<file path="src/rtl/serial_subtractor_pkg.sv">
// rtl/serial_subtractor_pkg.sv - shared constants and types for the bit-serial subtractor
package serial_subtractor_pkg;

   localparam int DEFAULT_WIDTH = 8;

   typedef logic [1:0] state_t;

   localparam state_t ST_IDLE  = 2'd0;
   localparam state_t ST_SHIFT = 2'd1;
   localparam state_t ST_DONE  = 2'd2;

endpackage

</file>
<file path="src/rtl/serial_subtractor_if.sv">
// rtl/serial_subtractor_if.sv - start/done request and result bundle for the serial subtractor
interface serial_subtractor_if
   import serial_subtractor_pkg::*;
#(
   parameter int WIDTH = DEFAULT_WIDTH
);

   logic             start;
   logic [WIDTH-1:0] a;
   logic [WIDTH-1:0] b;
   logic             busy;
   logic             done;
   logic [WIDTH-1:0] diff;
   logic             borrow;

   modport master (
      output start, a, b,
      input  busy, done, diff, borrow
   );

   modport slave (
      input  start, a, b,
      output busy, done, diff, borrow
   );

endinterface

</file>
<file path="src/rtl/serial_subtractor_full.sv">
// rtl/serial_subtractor_full.sv - full subtractor from two half subtractors and an OR
module full_subtractor (
   input  logic a,
   input  logic b,
   input  logic bin,
   output logic d,
   output logic bout
);

   logic d_ab;
   logic bout_ab;
   logic bout_in;

   half_subtractor u_hs_ab (
      .a    (a),
      .b    (b),
      .d    (d_ab),
      .bout (bout_ab)
   );

   // second stage subtracts the incoming borrow from the partial difference
   half_subtractor u_hs_in (
      .a    (d_ab),
      .b    (bin),
      .d    (d),
      .bout (bout_in)
   );

   assign bout = bout_ab | bout_in;

endmodule

</file>
<file path="src/rtl/serial_subtractor_half.sv">
// rtl/serial_subtractor_half.sv - single-bit half subtractor primitive
module half_subtractor (
   input  logic a,
   input  logic b,
   output logic d,
   output logic bout
);

   assign d    = a ^ b;
   assign bout = ~a & b;

endmodule

</file>
<file path="src/rtl/serial_subtractor.sv">
// rtl/serial_subtractor.sv - bit-serial unsigned a - b, LSB first, start/done handshake
module serial_subtractor
   import serial_subtractor_pkg::*;
#(
   parameter int WIDTH = DEFAULT_WIDTH
) (
   input  logic                clk,
   input  logic                rst,
   serial_subtractor_if.slave  bus
);

   localparam int CW = $clog2(WIDTH);
   localparam logic [CW-1:0] LAST = CW'(WIDTH - 1);

   state_t             state;
   logic [WIDTH-1:0]   a_sr;
   logic [WIDTH-1:0]   b_sr;
   logic [WIDTH-2:0]   res_sr;
   logic [WIDTH-1:0]   res_next;
   logic               bin;
   logic [CW-1:0]      cnt;
   logic [WIDTH-1:0]   diff_q;
   logic               borrow_q;
   logic               d;
   logic               bout;

   full_subtractor u_fs (
      .a    (a_sr[0]),
      .b    (b_sr[0]),
      .bin  (bin),
      .d    (d),
      .bout (bout)
   );

   // new bit enters at the MSB; after the last shift this is the full difference
   assign res_next = {d, res_sr};

   always_ff @(posedge clk) begin
      if (rst) begin
         state    <= ST_IDLE;
         a_sr     <= '0;
         b_sr     <= '0;
         res_sr   <= '0;
         bin      <= 1'b0;
         cnt      <= '0;
         diff_q   <= '0;
         borrow_q <= 1'b0;
      end else begin
         case (state)
            ST_IDLE: begin
               if (bus.start) begin
                  a_sr  <= bus.a;
                  b_sr  <= bus.b;
                  bin   <= 1'b0;
                  cnt   <= '0;
                  state <= ST_SHIFT;
               end
            end
            ST_SHIFT: begin
               a_sr   <= {1'b0, a_sr[WIDTH-1:1]};
               b_sr   <= {1'b0, b_sr[WIDTH-1:1]};
               res_sr <= res_next[WIDTH-1:1];
               bin    <= bout;
               cnt    <= cnt + CW'(1);
               if (cnt == LAST) begin
                  diff_q   <= res_next;
                  borrow_q <= bout;
                  state    <= ST_DONE;
               end
            end
            ST_DONE: begin
               state <= ST_IDLE;
            end
            default: begin
               state <= ST_IDLE;
            end
         endcase
      end
   end

   assign bus.busy   = (state != ST_IDLE);
   assign bus.done   = (state == ST_DONE);
   assign bus.diff   = diff_q;
   assign bus.borrow = borrow_q;

endmodule
</file>
<file path="src/flat_wrapper.sv">
// flat-port wrapper written by rule: the top's interface ports become plain ports
module serial_subtractor_flat import serial_subtractor_pkg::*;
#(
   parameter int WIDTH = DEFAULT_WIDTH
)
  (clk, rst, bus_start, bus_a, bus_b, bus_busy, bus_done, bus_diff, bus_borrow);
  serial_subtractor_if #(.WIDTH(WIDTH)) bus_i ();
  input  logic clk;
  input  logic rst;
  input wire logic [$bits(bus_i.start)-1:0] bus_start;
  input wire logic [$bits(bus_i.a)-1:0] bus_a;
  input wire logic [$bits(bus_i.b)-1:0] bus_b;
  output wire logic [$bits(bus_i.busy)-1:0] bus_busy;
  output wire logic [$bits(bus_i.done)-1:0] bus_done;
  output wire logic [$bits(bus_i.diff)-1:0] bus_diff;
  output wire logic [$bits(bus_i.borrow)-1:0] bus_borrow;
  assign bus_i.start = bus_start;
  assign bus_i.a = bus_a;
  assign bus_i.b = bus_b;
  assign bus_busy = bus_i.busy;
  assign bus_done = bus_i.done;
  assign bus_diff = bus_i.diff;
  assign bus_borrow = bus_i.borrow;
  serial_subtractor #(.WIDTH(WIDTH)) u_core (.clk(clk), .rst(rst), .bus(bus_i));
endmodule
</file>
<file path="config.mk">
export PLATFORM = ihp-sg13g2
export DESIGN_NAME = serial_subtractor_flat
export DESIGN_NICKNAME = d
export VERILOG_FILES = /design/src/rtl/serial_subtractor_pkg.sv /design/src/rtl/serial_subtractor_if.sv /design/src/rtl/serial_subtractor_full.sv /design/src/rtl/serial_subtractor_half.sv /design/src/rtl/serial_subtractor.sv /design/src/flat_wrapper.sv
export SDC_FILE = /design/constraint.sdc
export NUM_CORES = 1
export LEC_CHECK = 0
export BUFFER_PORTS_ARGS = -buffer_cell sg13g2_buf_2
export CAP_MARGIN = 20
export CORE_MARGIN = 24
export CORE_UTILIZATION = 50
export DETAILED_ROUTE_END_ITERATION = 12
export GPL_TIMING_DRIVEN = 0
export PLACE_DENSITY_LB_ADDON = 0.05
export SLEW_MARGIN = 20
export SYNTH_ARGS = -nofsm -noshare
export SYNTH_HDL_FRONTEND = slang
export SYNTH_SLANG_ARGS = --single-unit
export TNS_END_PERCENT = 30
</file>
<file path="constraint.sdc">
create_clock -name clk -period 1.9 [get_ports clk]
set_input_delay 0.38 -clock clk [delete_from_list [all_inputs] [get_ports clk]]
set_output_delay 0.38 -clock clk [all_outputs]
set_load 0.005 [all_outputs]
</file>
-- Yosys cells after proc, flatten, opt, wreduce, memory -nomap -nowiden
Cells that the tools add are included.
- logic and storage cells: 38
- flip-flop bits (word level): 38
- output and inout port bits: 11
- input bits: 19
- $add $sub $neg: 1
- bitwise gates (word level): 7
- eq/ne operators: 5
- reduce and logical (&&, ||, !) cells: 6
- muxes and demuxes: 11
- operator list (operator ; count):
    one-hot mux 8 bit (2 select lines) ; 2
    2-to-1 mux 8 bit ; 2
    one-hot mux 3 bit (2 select lines) ; 1
    AND reduction 2 bit ; 3
    2-to-1 mux 2 bit ; 2
    one-hot mux 2 bit (2 select lines) ; 1
    nonzero test 2 bit ; 2
    adder 3 x 1 -> 3 bit (second input constant) ; 1
    equality test 3 bit (second input constant) ; 1
    2-to-1 mux 3 bit ; 1
    AND 1 bit ; 2
    equality test 2 x 1 -> 1 bit (second input constant) ; 1
    equality test 2 bit (second input constant) ; 1
    logical NOT 2 bit ; 1
    inequality test 2 x 1 -> 1 bit (second input constant) ; 1
    inequality test 2 bit (second input constant) ; 1
    inverter 1 bit ; 2
    one-hot mux 1 bit (2 select lines) ; 1
    bitwise XOR 1 bit ; 2
    2-to-1 mux 1 bit ; 1
    OR 1 bit ; 1

-- Longest topological paths before layout
Gate-level depths: netlist of run 1.
- word-level depth: 5
- depth in mapped cells: 6
- mapped depth without buffers: 4

-- Cells and area by module
From an unflattened synthesis of run 1, not the netlist that was laid out.
- cell total of the unflattened synthesis: 197
- area, all modules: 3249.5 µm²
- by module, submodules not included (module ; area an instance (µm²) ; times used ; sequential area each (µm²) ; cells an instance):
    serial_subtractor ; 3193.2 ; 1 ; 1861.6 ; 192
    half_subtractor ; 23.6 ; 2 ; 0.0 ; 2
    full_subtractor ; 9.1 ; 1 ; 0.0 ; 1

-- Worst setup path after synthesis of run 1
Ideal clock, no wire load.
- path type: input port to flip-flop
- start point: input bus_start
- end point: register u_core.b_sr[0]
- stages: 5
- library setup time: 129 ps
- setup slack: 947 ps
- data required time: 1771 ps
- data arrival time: 824 ps
- path through: inv_1 > a21oi_1 > buf_8 > nor2_1 > nor3_1
- cells in the longest elaborated chain, start to end: 2
- ends and longest elaborated chain (item ; line ; text):
    from (decl) ; flat_wrapper.sv:10 ; input wire logic [$bits(bus_i.start)-1:0] bus_start;
    inequality test 2 bit (no source line) ; n/a ;
    AND reduction 2 bit (no source line) ; n/a ;
    to (signal assigned) ; serial_subtractor.sv:53 ; b_sr <= bus.b;
    to (signal assigned) ; serial_subtractor.sv:61 ; b_sr <= {1'b0, b_sr[WIDTH-1:1]};
    to (decl) ; serial_subtractor.sv:17 ; logic [WIDTH-1:0] b_sr;
Every way passes these cells.
A chain may end at the register's enable or synchronous reset.

-- Worst setup path in the final report of run 1
- start point: register u_core.state[0]
- end point: register u_core.b_sr[2]
- cells in the longest elaborated chain, start to end: 3
- elaborated cells between the ends (all ways): 6
- classes of those cells: 2 x eq/ne; 1 x mux; 3 x reduce/logical
- ends and longest elaborated chain (item ; line ; text):
    from (decl) ; serial_subtractor.sv:15 ; state_t state;
    from (signal assigned) ; serial_subtractor.sv:40 ; state <= ST_IDLE;
    from (signal assigned) ; serial_subtractor.sv:56 ; state <= ST_SHIFT;
    from (signal assigned) ; serial_subtractor.sv:68 ; state <= ST_DONE;
    equality test 2 x 1 -> 1 bit / logical NOT 2 bit (equally long branches) ; serial_subtractor.sv:49 ; case (state)
    nonzero test 2 bit (no source line) / inequality test 2 bit (equally long branches) ; n/a ;
    AND reduction 2 bit (no source line) ; n/a ;
Parallel ways exist; a longest one is shown, timed or not.

==> results of run 1 <==
[metrics by stage]
step	hold slack [ns]	instances	total power [W]	util, %
4_1_cts	0.304	282	0.00163	63.4
2_1_floorplan	0.278	231	0.00124	-
3_5_place_dp	0.293	271	0.00128	61.3
5_1_grt	0.304	282	0.00168	63.4
6_report	0.304	282	0.00162	63.4
3_3_place_gp	0.289	259	0.00127	59.9
[where the power goes]
group	internal [W]	switching [W]	total, W
combinational	0.0000638	0.0000679	0.000132
clock	0.000177	0.000181	0.000357
sequential	0.00112	0.0000145	0.00113
total	0.00136	0.000263	0.00162
[sequential cells by signal, summed over array words and instances, names as in the netlist]
| signal | flops |
|---|---|
| u_core.bus.borrow | 1 |
| u_core.a_sr | 8 |
| u_core.cnt | 3 |
| u_core.b_sr | 8 |
| u_core.bus.diff | 8 |
| u_core.state | 2 |
| u_core.res_sr | 7 |
| u_core.bin | 1 |
[layout make-up]
cell class	count	area share (%)
tie	38	6.67
multi-input combinational	139	32.2
inverter	5	0.658
clock buffer	9	3.16
timing repair buffer	40	8.25
sequential	38	45.0
clock inverter	2	0.263
buffer	11	3.73
[logic make-up (layout without fill, tap and decap cells)]
logic type,Yosys count,in the layout,synth area share (%)
other cells,1,38,0.215
compound gates,27,27,8.58
flops,38,38,55.0
xor+xnor,2,2,0.858
buf+inv,16,67,5.37
mux,14,14,7.51
simple gates,96,96,22.4
[path summary, 6_finish.rpt]
kind	from	endpoint	slack, ns	cells after the start
min reg2reg	u_core.res_sr[0]	u_core.res_sr[0]	0.30	2
max reg2reg	u_core.state[0]	u_core.b_sr[2]	0.68	6
max	u_core.state[0]	u_core.b_sr[2]	0.68	6
min	u_core.res_sr[0]	u_core.res_sr[0]	0.30	2
[placed cells by master (no fill, tap or decap), drive strengths merged]
cell type   n
nand2b      4
mux2       14
a21oi      19
nand4       2
dfrbpq     38
nand2      31
nor3       16
a22oi       4
o21ai       4
tiehi      38
nor2       42
buf        60
xnor2       2
inv         7
or2         1
[metal layers]
metal   global-route usage, %  wire length, µm  vias up
Metal1                      -                -      817
Metal2                   12.9             3330      612
Metal5                      0                0        -
Metal3                   7.50             2410       19
Metal4                      0               93        0
[worst reg2reg max path, stage delays in order (launching register included)]
cell	delay [ns]
dfrbpq_1	0.25
inv_1	0.08
a21oi_1	0.25
buf_8	0.15
buf_1	0.16
nor2_1	0.07
nor3_1	0.12
==> results.md, run 1 <==
* Status: completed
* Total GRT Usage at 4.94%
* Worst-path clk slew at around 0.040 ns
* Synth area leader: dfrbpq_1
* Period utilisation layout at about 64%
* Max_slew headroom at roughly 88%
* Crit-path cells: inv_1, a21oi_1, buf_8, buf_1, nor2_1, nor3_1
* Critical-path top delay cell: dfrbpq_1
* Buffer and inverter count on the worst path at 3
* Largest stage delay, worst path at 0.25 ns
* Crit Path Max Fanout at 8
* DR vias/cell at 5.13
* CTS buffer count at 9
* Via count at approximately 1,400
* CP Capture Type: flip-flop
* Wire length per cell at between 20 and 25 µm
* Hold_buf cts at 0
* Fmax at slightly above 800 MHz
* Die ar. at approximately 17,000 µm²
* Setup violations, final at 0
* Final Cell Area at ~4100 µm²
* Clock skew at 0.00447 ns
* Gr ovfl total at 0
* H-tree depth at 3
* Antenna diode count at 0
* Largest net degree at the start of global routing at 9
* Die Span Y at 130 µm
* Post-DP HPWL at about 4600 µm
* Average size of a mapped cell at between 15 and 20 µm²
* Routability cong. at 0.503
* Leak at around 160 nW
* Setup ws final at approximately 0.68 ns
* DP Area at between 3000 and 4000 µm²
* Final min period at between 1 and 1.5 ns
* Synth top cells by count: nor2_1, dfrbpq_1, nand2_1, nor3_1, mux2_1
* Synth top area share at 55.0%
* RSZ-0062 raised after global routing: no
* Cells after synthesis at just under 200
* Worst-margin pin slew at between 0.2 and 0.3 ns
* Worst setup SP type: flip-flop
* Number of port buffers at 28
* CTS tree: done
* Dpl ws at 0.513 ns
* Area occupied by multi-input gates at about 1300 µm²
* # Max-Cap Violations at 0
* Setup Buffers After CTS at 0
* Initial antenna violation count at 0
* Aggregate negative setup slack at 0 ns
* Worst Hold Class: flip-flop to flip-flop
* Skew-Pair Late Insertion Delay at ~0.22 ns
* Register Area at around 1900 µm²
* DRC viols at 0
* Count leader, synth: nor2_1
* Initial Util at about half
* Core Area at ~6500 µm²
* Synth cell types at 21
* CP arrival at 1.30 ns
* Drt total wl at about 5800 µm
* Clock Sinks at 38
* Cell Rows at 21
* Ys Warns at 1
* CP top delay family: buffers and inverters
* 1st-iter DRT viols at 90
* Synth-to-Final Area Change at 22.2%
* # resized after CTS at 0
* Die width at 130 µm
* Critical path required time at 1.98 ns
* Synthesized area at 3380 µm²
* Worst VDD drop at 4070 µV
* Final antenna-violating net count at 0
* Global-route wire length before repair at 9370 µm
* Synth Register Bits at 38
* Most used DFF post-synth: dfrbpq_1
* Fillers at about 360
* Slew Limit Fails at 0
* IO Pins at 30
* CTS max path bufs at 2
* Pre-antenna DRT Iters at 4
* Nets at between 300 and 400
* Tap Count at 0
* Type of the worst setup path: flip-flop to flip-flop
* CTS root buffer: buf_4
* Register area share after synthesis at 55.0%
* Fin. Hold Viols at 0
* PwrDens at 393 nW/µm²
* Top post-synthesis cells by area: dfrbpq_1, nor2_1, mux2_1, nand2_1, nor3_1
* Max-fanout violation count at 0
* Vias in the first global route at roughly 1,500
* Share of layout cells above drive strength 1 at roughly a fifth
Note: power is estimated with default switching activity, not from simulation.
==> inputs of run 2 (changes only) <==
clock period = 1 ns   (was 1.9 ns; I/O delays follow)
==> results.md, run 2 (same netlist as run 1, synthesis figures left out) <==
* Crit-path most repeated cell: buf_8
* DRC viols at 0 (unchanged)
* Crit Path Max Fanout at 8 (unchanged)
* Highest Signal Layer: Metal4
* Sw power at 0.000512 W (+94%)
* DR WL Metal3 at 2460 µm (+2.0%)
* Switch share at 16.4% (+0.20 points)
* Fin. Hold Viols at 0 (unchanged)
* Launching point of the worst reg2reg path: u_core.state[1]
* Worst VDD drop at 6810 µV (+67%)
* # Max-Cap Violations at 0 (unchanged)
* Final min period at 0.955 ns (-0.268 ns)
* Die ar. at 17,000 µm² (unchanged)
* Worst setup SP type: flip-flop
* Commonest cells after routing, fill and taps aside: tiehi, nor2_1, dfrbpq_1
* Worst-margin pin slew at 0.217 ns (-0.0736 ns)
* Slew Limit Fails at 0 (unchanged)
* Register share of total power at 69.2% (-0.7 points)
* Part of the power in the clock network at 21.8% (-0.2 points)
* Initial Util at 51.9% (unchanged)
* Drt total wl at 6080 µm (+4.2%)
* CP top delay family: buffers and inverters
* Wire length per cell at 20.8 µm (+0.67%)
* Synth-to-Final Area Change at 29.1%
* Worst Min Path Start: rst
* Period utilisation layout at 95.5% (+31 points)
* IO Pins at 30 (unchanged)
* CTS root buffer: buf_4
* Status: completed
* DR vias/cell at 5.13 (-0.16%)
* Buffer and inverter count on the worst path at 3 (unchanged)
* Gr ovfl total at 0 (unchanged)
* CTS tree: done
* Critical-path top delay cell: dfrbpq_2
* Max-fanout violation count at 0 (unchanged)
* Worst Hold Depth at 2 (unchanged)
* Vias in the first global route at 1,547 (+2.3%)
* CTS max path bufs at 2 (unchanged)
* FF-to-FF End: u_core.a_sr[6]
* Share of layout cells above drive strength 1 at 26.7% (+7.6 points)
* FF-to-FF path depth at 7 (+1)
* Max_slew headroom at 91.3% (+2.9 points)
* CTS buffer count at 9 (unchanged)
* Final Non-Filler Cells at 292 (+3.5%)
* Antenna diode count at 0 (unchanged)
* Tap Count at 0 (unchanged)
* Nets at 311 (+3.3%)
* Comb pwr share at 9.0% (+0.9 points)
* Hold endpoint: u_core.a_sr[4]
* Clock Sinks at 38 (unchanged)
* Post-route Metal2 wirelength at 3370 µm (+1.4%)
* 1st-iter DRT viols at 109 (+21%)
* Initial antenna violation count at 0 (unchanged)
* Worst Hold Class: input pin to flip-flop
* H-tree depth at 3 (unchanged)
* Core Area at 6520 µm² (unchanged)
* DP Area at 3990 µm² (unchanged)
* Via count at 1,497 (+3.4%)
* CP arrival at 1.05 ns (-0.25 ns)
* Total GRT Usage at 5.11% (+0.17 points)
* Cell-internal power at 0.00261 W (+92%)
* Critical path required time at 1.10 ns (-0.88 ns)
* Fmax at 1050 MHz (+28%)
* Routability cong. at 0.503 (unchanged)
* Die width at 130 µm (unchanged)
* RSZ-0062 raised after global routing: yes
* Number of port buffers at 28 (unchanged)
* Final antenna-violating net count at 0 (unchanged)
* PwrDens at 714 nW/µm² (+82%)
* Die Span Y at 130 µm (unchanged)
* Clock skew at 0.00593 ns (+0.00146 ns)
* Global-route wire length before repair at 9710 µm (+3.6%)
* Metal4 WL at 244 µm (+160%)
* Most common cell after layout, fill and taps aside: tiehi
* Skew-Pair Late Insertion Delay at 0.22 ns (about the same)
* Pre-antenna DRT Iters at 4 (unchanged)
* R2r setup slk at 0.05 ns (-0.63 ns)
* Post-DP HPWL at 4620 µm (unchanged)
* Largest net degree at the start of global routing at 9 (unchanged)
* Cell Rows at 21 (unchanged)
* Setup violations, final at 0 (unchanged)
* Crit-path cells: nand2b_1, buf_8, buf_8, buf_16, mux2_1, nor2_1, nor3_2
* Worst-path clk slew at 0.04 ns (about the same)
* Leak at 157 nW (-4.3%)
* Type of the worst setup path: flip-flop to flip-flop
* CP Capture Type: flip-flop
* Placed cell count at 271 (unchanged)
* Final Cell Area at 4370 µm² (+5.7%)
* Crit. Startpoint: u_core.state[1]
* Largest stage delay, worst path at 0.21 ns (-0.04 ns)
-- run 2: cell types whose count changed in the layout (fill, tap and decap cells not counted), sizes merged --
cell and delta:
buf +10
-- run 2: final cells by class --
cell class | count | area, µm²
tie cells | 38 | 276
clock buffers | 9 | 131
inverters | 5 | 27.2
flip-flops and latches | 38 | 1870
clock inverters | 2 | 10.9
multi-input cells | 139 | 1390
plain buffers | 11 | 154
fillers | 333 | 2150
repair buffers | 50 | 506
-- run 2: worst reg2reg max path: cells and delay by family, from the launching register on --
kind                   cells  stage delay (ns)
buffers and inverters      3             0.24
multiplexers               1             0.16
flip-flops                 1             0.21
AND/OR/NAND/NOR            3             0.23
-- run 2: stage by stage --
stage	hold WS [ns]	utilization, %	power, W	setup WS (ns)	TNS, ns
5_1_grt	0.135	67.0	0.00324	-0.0194	-0.0866
2_1_floorplan	0.278	-	0.00235	0.138	0
3_5_place_dp	0.293	61.3	0.00243	-0.215	-2.79
6_report	0.135	67.0	0.00312	0.0451	0
4_1_cts	0.131	65.0	0.00312	0.00662	0
3_3_place_gp	0.289	59.9	0.00241	-0.00198	-0.00612
-- run 2: metal layers --
| metal | up-vias | track usage, % |
|---|---|---|
| Metal4 | 0 | 0 |
| Metal1 | 842 | - |
| Metal2 | 620 | 13.6 |
| Metal5 | - | 0 |
| Metal3 | 35 | 7.56 |
-- run 2: worst max path at each step --
stage,to,slack [ns],cells past startpoint
after global routing,u_core.bus.borrow,-0.02,6
final,u_core.a_sr[6],0.05,7
after detailed placement,u_core.b_sr[2],-0.22,6
after global placement,u_core.b_sr[6],-0.002,5
after CTS,u_core.bus.diff[4],0.007,6
after floorplan,u_core.b_sr[1],0.14,6
-- run 2: what timing repair did --
action	4_1_cts	5_1_grt
setup buffers	7	3
hold buffers	0	0
setup endpoints to repair	33	26
pin swaps	2	3
resized for setup	13	18
-- run 2: power by group through the flow --
stage	logic, W	registers (W)	clock network, W
global route	0.000313	0.00216	0.000762
floorplan	0.000178	0.00217	0
global placement	0.000233	0.00218	0
finish	0.000281	0.00216	0.000680
CTS	0.000261	0.00215	0.000700
detailed placement	0.000247	0.00218	0
==> inputs of run 3 (changes only) <==
CELL_PAD_IN_SITES_DETAIL_PLACEMENT = 1   (was not set)
CELL_PAD_IN_SITES_GLOBAL_PLACEMENT = 1   (was not set)
CORE_UTILIZATION = 41   (was 50)
==> results.md, run 3 (same netlist as run 1, synthesis figures left out) <==
* CTS buffer count at 9 (unchanged)
* Leak at 207 nW (+32%)
* Initial antenna violation count at 0 (unchanged)
* Worst Hold Class: input pin to flip-flop
* Fin. Hold Viols at 0 (unchanged)
* Die ar. at 19,300 µm² (+14%)
* Hold_buf cts at 0 (unchanged)
* Drt total wl at 6670 µm (+9.8%)
* Max-fanout violation count at 0 (unchanged)
* CP arrival at 1.07 ns (+0.02 ns)
* Post-DP HPWL at 5110 µm (+11%)
* Status: completed
* Period utilisation layout at 96.6% (+1.1 points)
* Skew-Pair Late Insertion Delay at 0.23 ns (about the same)
* Clock skew at 0.00543 ns (-0.000501 ns)
* CP Capture Type: flip-flop
* Synth-to-Final Area Change at 31.0%
* RSZ-0062 raised after global routing: yes
* Final Non-Filler Cells at 292 (unchanged)
* Routability cong. at 0.498 (-0.89%)
* IO Pins at 30 (unchanged)
* Die Span Y at 139 µm (+6.6%)
* CTS tree: done
* Worst setup SP type: flip-flop
* Commonest cells after routing, fill and taps aside: nor2_1, tiehi, dfrbpq_1
* Worst-margin pin slew at 0.214 ns (-0.00375 ns)
* Setup violations, final at 0 (unchanged)
* Clock Sinks at 38 (unchanged)
* Crit Path Max Fanout at 6 (-2)
* Core Area at 7890 µm² (+21%)
* Antenna diode count at 0 (unchanged)
* DR vias/cell at 5.13 (about the same)
* CTS max path bufs at 2 (unchanged)
* Final antenna-violating net count at 0 (unchanged)
* Pre-antenna DRT Iters at 4 (unchanged)
* Nets at 311 (unchanged)
* R2r setup slk at 0.03 ns (about the same)
* Max_slew headroom at 91.5% (+0.15 points)
* Slew Limit Fails at 0 (unchanged)
* Total GRT Usage at 4.97% (-0.13 points)
* Worst VDD drop at 5780 µV (-15%)
* Final min period at 0.966 ns (+0.0108 ns)
* Gr ovfl total at 0 (unchanged)
* Critical path required time at 1.10 ns (about the same)
* Die width at 139 µm (+6.6%)
* Via count at 1,498 (+0.067%)
* Global-route wire length before repair at 10,500 µm (+8.6%)
* Largest net degree at the start of global routing at 9 (unchanged)
* Fmax at 1040 MHz (-1.1%)
* Number of port buffers at 28 (unchanged)
* Tap Count at 0 (unchanged)
* CTS root buffer: buf_4
* Wire length per cell at 22.9 µm (+9.8%)
* Share of layout cells above drive strength 1 at 28.4% (+1.7 points)
* 1st-iter DRT viols at 80 (-27%)
* H-tree depth at 3 (unchanged)
* PwrDens at 705 nW/µm² (-1.2%)
* Worst-path clk slew at 0.04 ns (about the same)
* Type of the worst setup path: flip-flop to flip-flop
* Placed cell count at 271 (unchanged)
* Aggregate negative setup slack at 0 ns (unchanged)
* DRC viols at 0 (unchanged)
* Vias in the first global route at 1,653 (+6.9%)
* # Max-Cap Violations at 0 (unchanged)
* Final core utilization at 56.2% (-11 points)
* Tot Pwr at 0.00312 W (+0.15%)
* Cell Rows at 23 (+9.5%)
* Initial Util at 42.9% (-9.0 points)
* Fillers at 556 (+67%)
-- run 3: cell count changes in the layout (fill, tap and decap cells not counted), moves of 2 or more --
cell / change
nand2_1: -7
buf_1: -2
nor3_1: +2
nand2_2: +7
nor3_2: -2
-- run 3: worst paths after layout --
kind         cells after the start                 end          startpoint
max                              7   u_core.bus.borrow     u_core.state[0]
min                              2      u_core.a_sr[3]                 rst
max reg2reg                      7   u_core.bus.borrow     u_core.state[0]
min reg2reg                      2  u_core.bus.diff[3]  u_core.bus.diff[3]
-- run 3: power by group --
part	total [W]	switching [W]	internal [W]
registers	0.00216	0.0000273	0.00213
clock network	0.000685	0.000349	0.000336
logic	0.000281	0.000139	0.000143
total	0.00312	0.000515	0.00261
-- run 3: critical path: stages (launching register included) --
cell	delay [ns]
dfrbpq_2	0.22
nand4_1	0.13
buf_2	0.12
nand2b_1	0.11
buf_8	0.10
buf_8	0.07
nor2_2	0.06
nor3_2	0.04
-- run 3: routing by layer --
metal,vias to the layer above,global-route usage (%),wire length [µm]
Metal2,653,13.2,3940
Metal4,0,0,89
Metal1,830,-,-
Metal3,15,7.35,2640
Metal5,-,0,0
-- run 3: cell type report --
cell class	instances	area, µm²	share of cell area, %
sequential	38	1870	42.2
multi-input combinational	139	1400	31.5
timing repair buffer	50	555	12.5
tie	38	276	6.23
buffer	11	165	3.73
clock buffer	9	131	2.95
inverter	5	27.2	0.615
clock inverter	2	10.9	0.246
-- run 3: per-stage QoR --
step,hold WS (ns),cell area [µm²],setup WS [ns]
finish,0.126,4430,0.0343
global route,0.112,4430,-0.0416
CTS,0.119,4210,0.000618
detailed placement,0.295,3990,-0.230
global placement,0.293,3900,-0.0628
floorplan,0.278,3650,0.138
-- run 3: what timing repair did --
| item | CTS | global route |
|---|---|---|
| gates resized for setup | 12 | 26 |
| setup buffers | 5 | 5 |
| setup endpoints to repair | 34 | 27 |
| pin swaps | 1 | 10 |
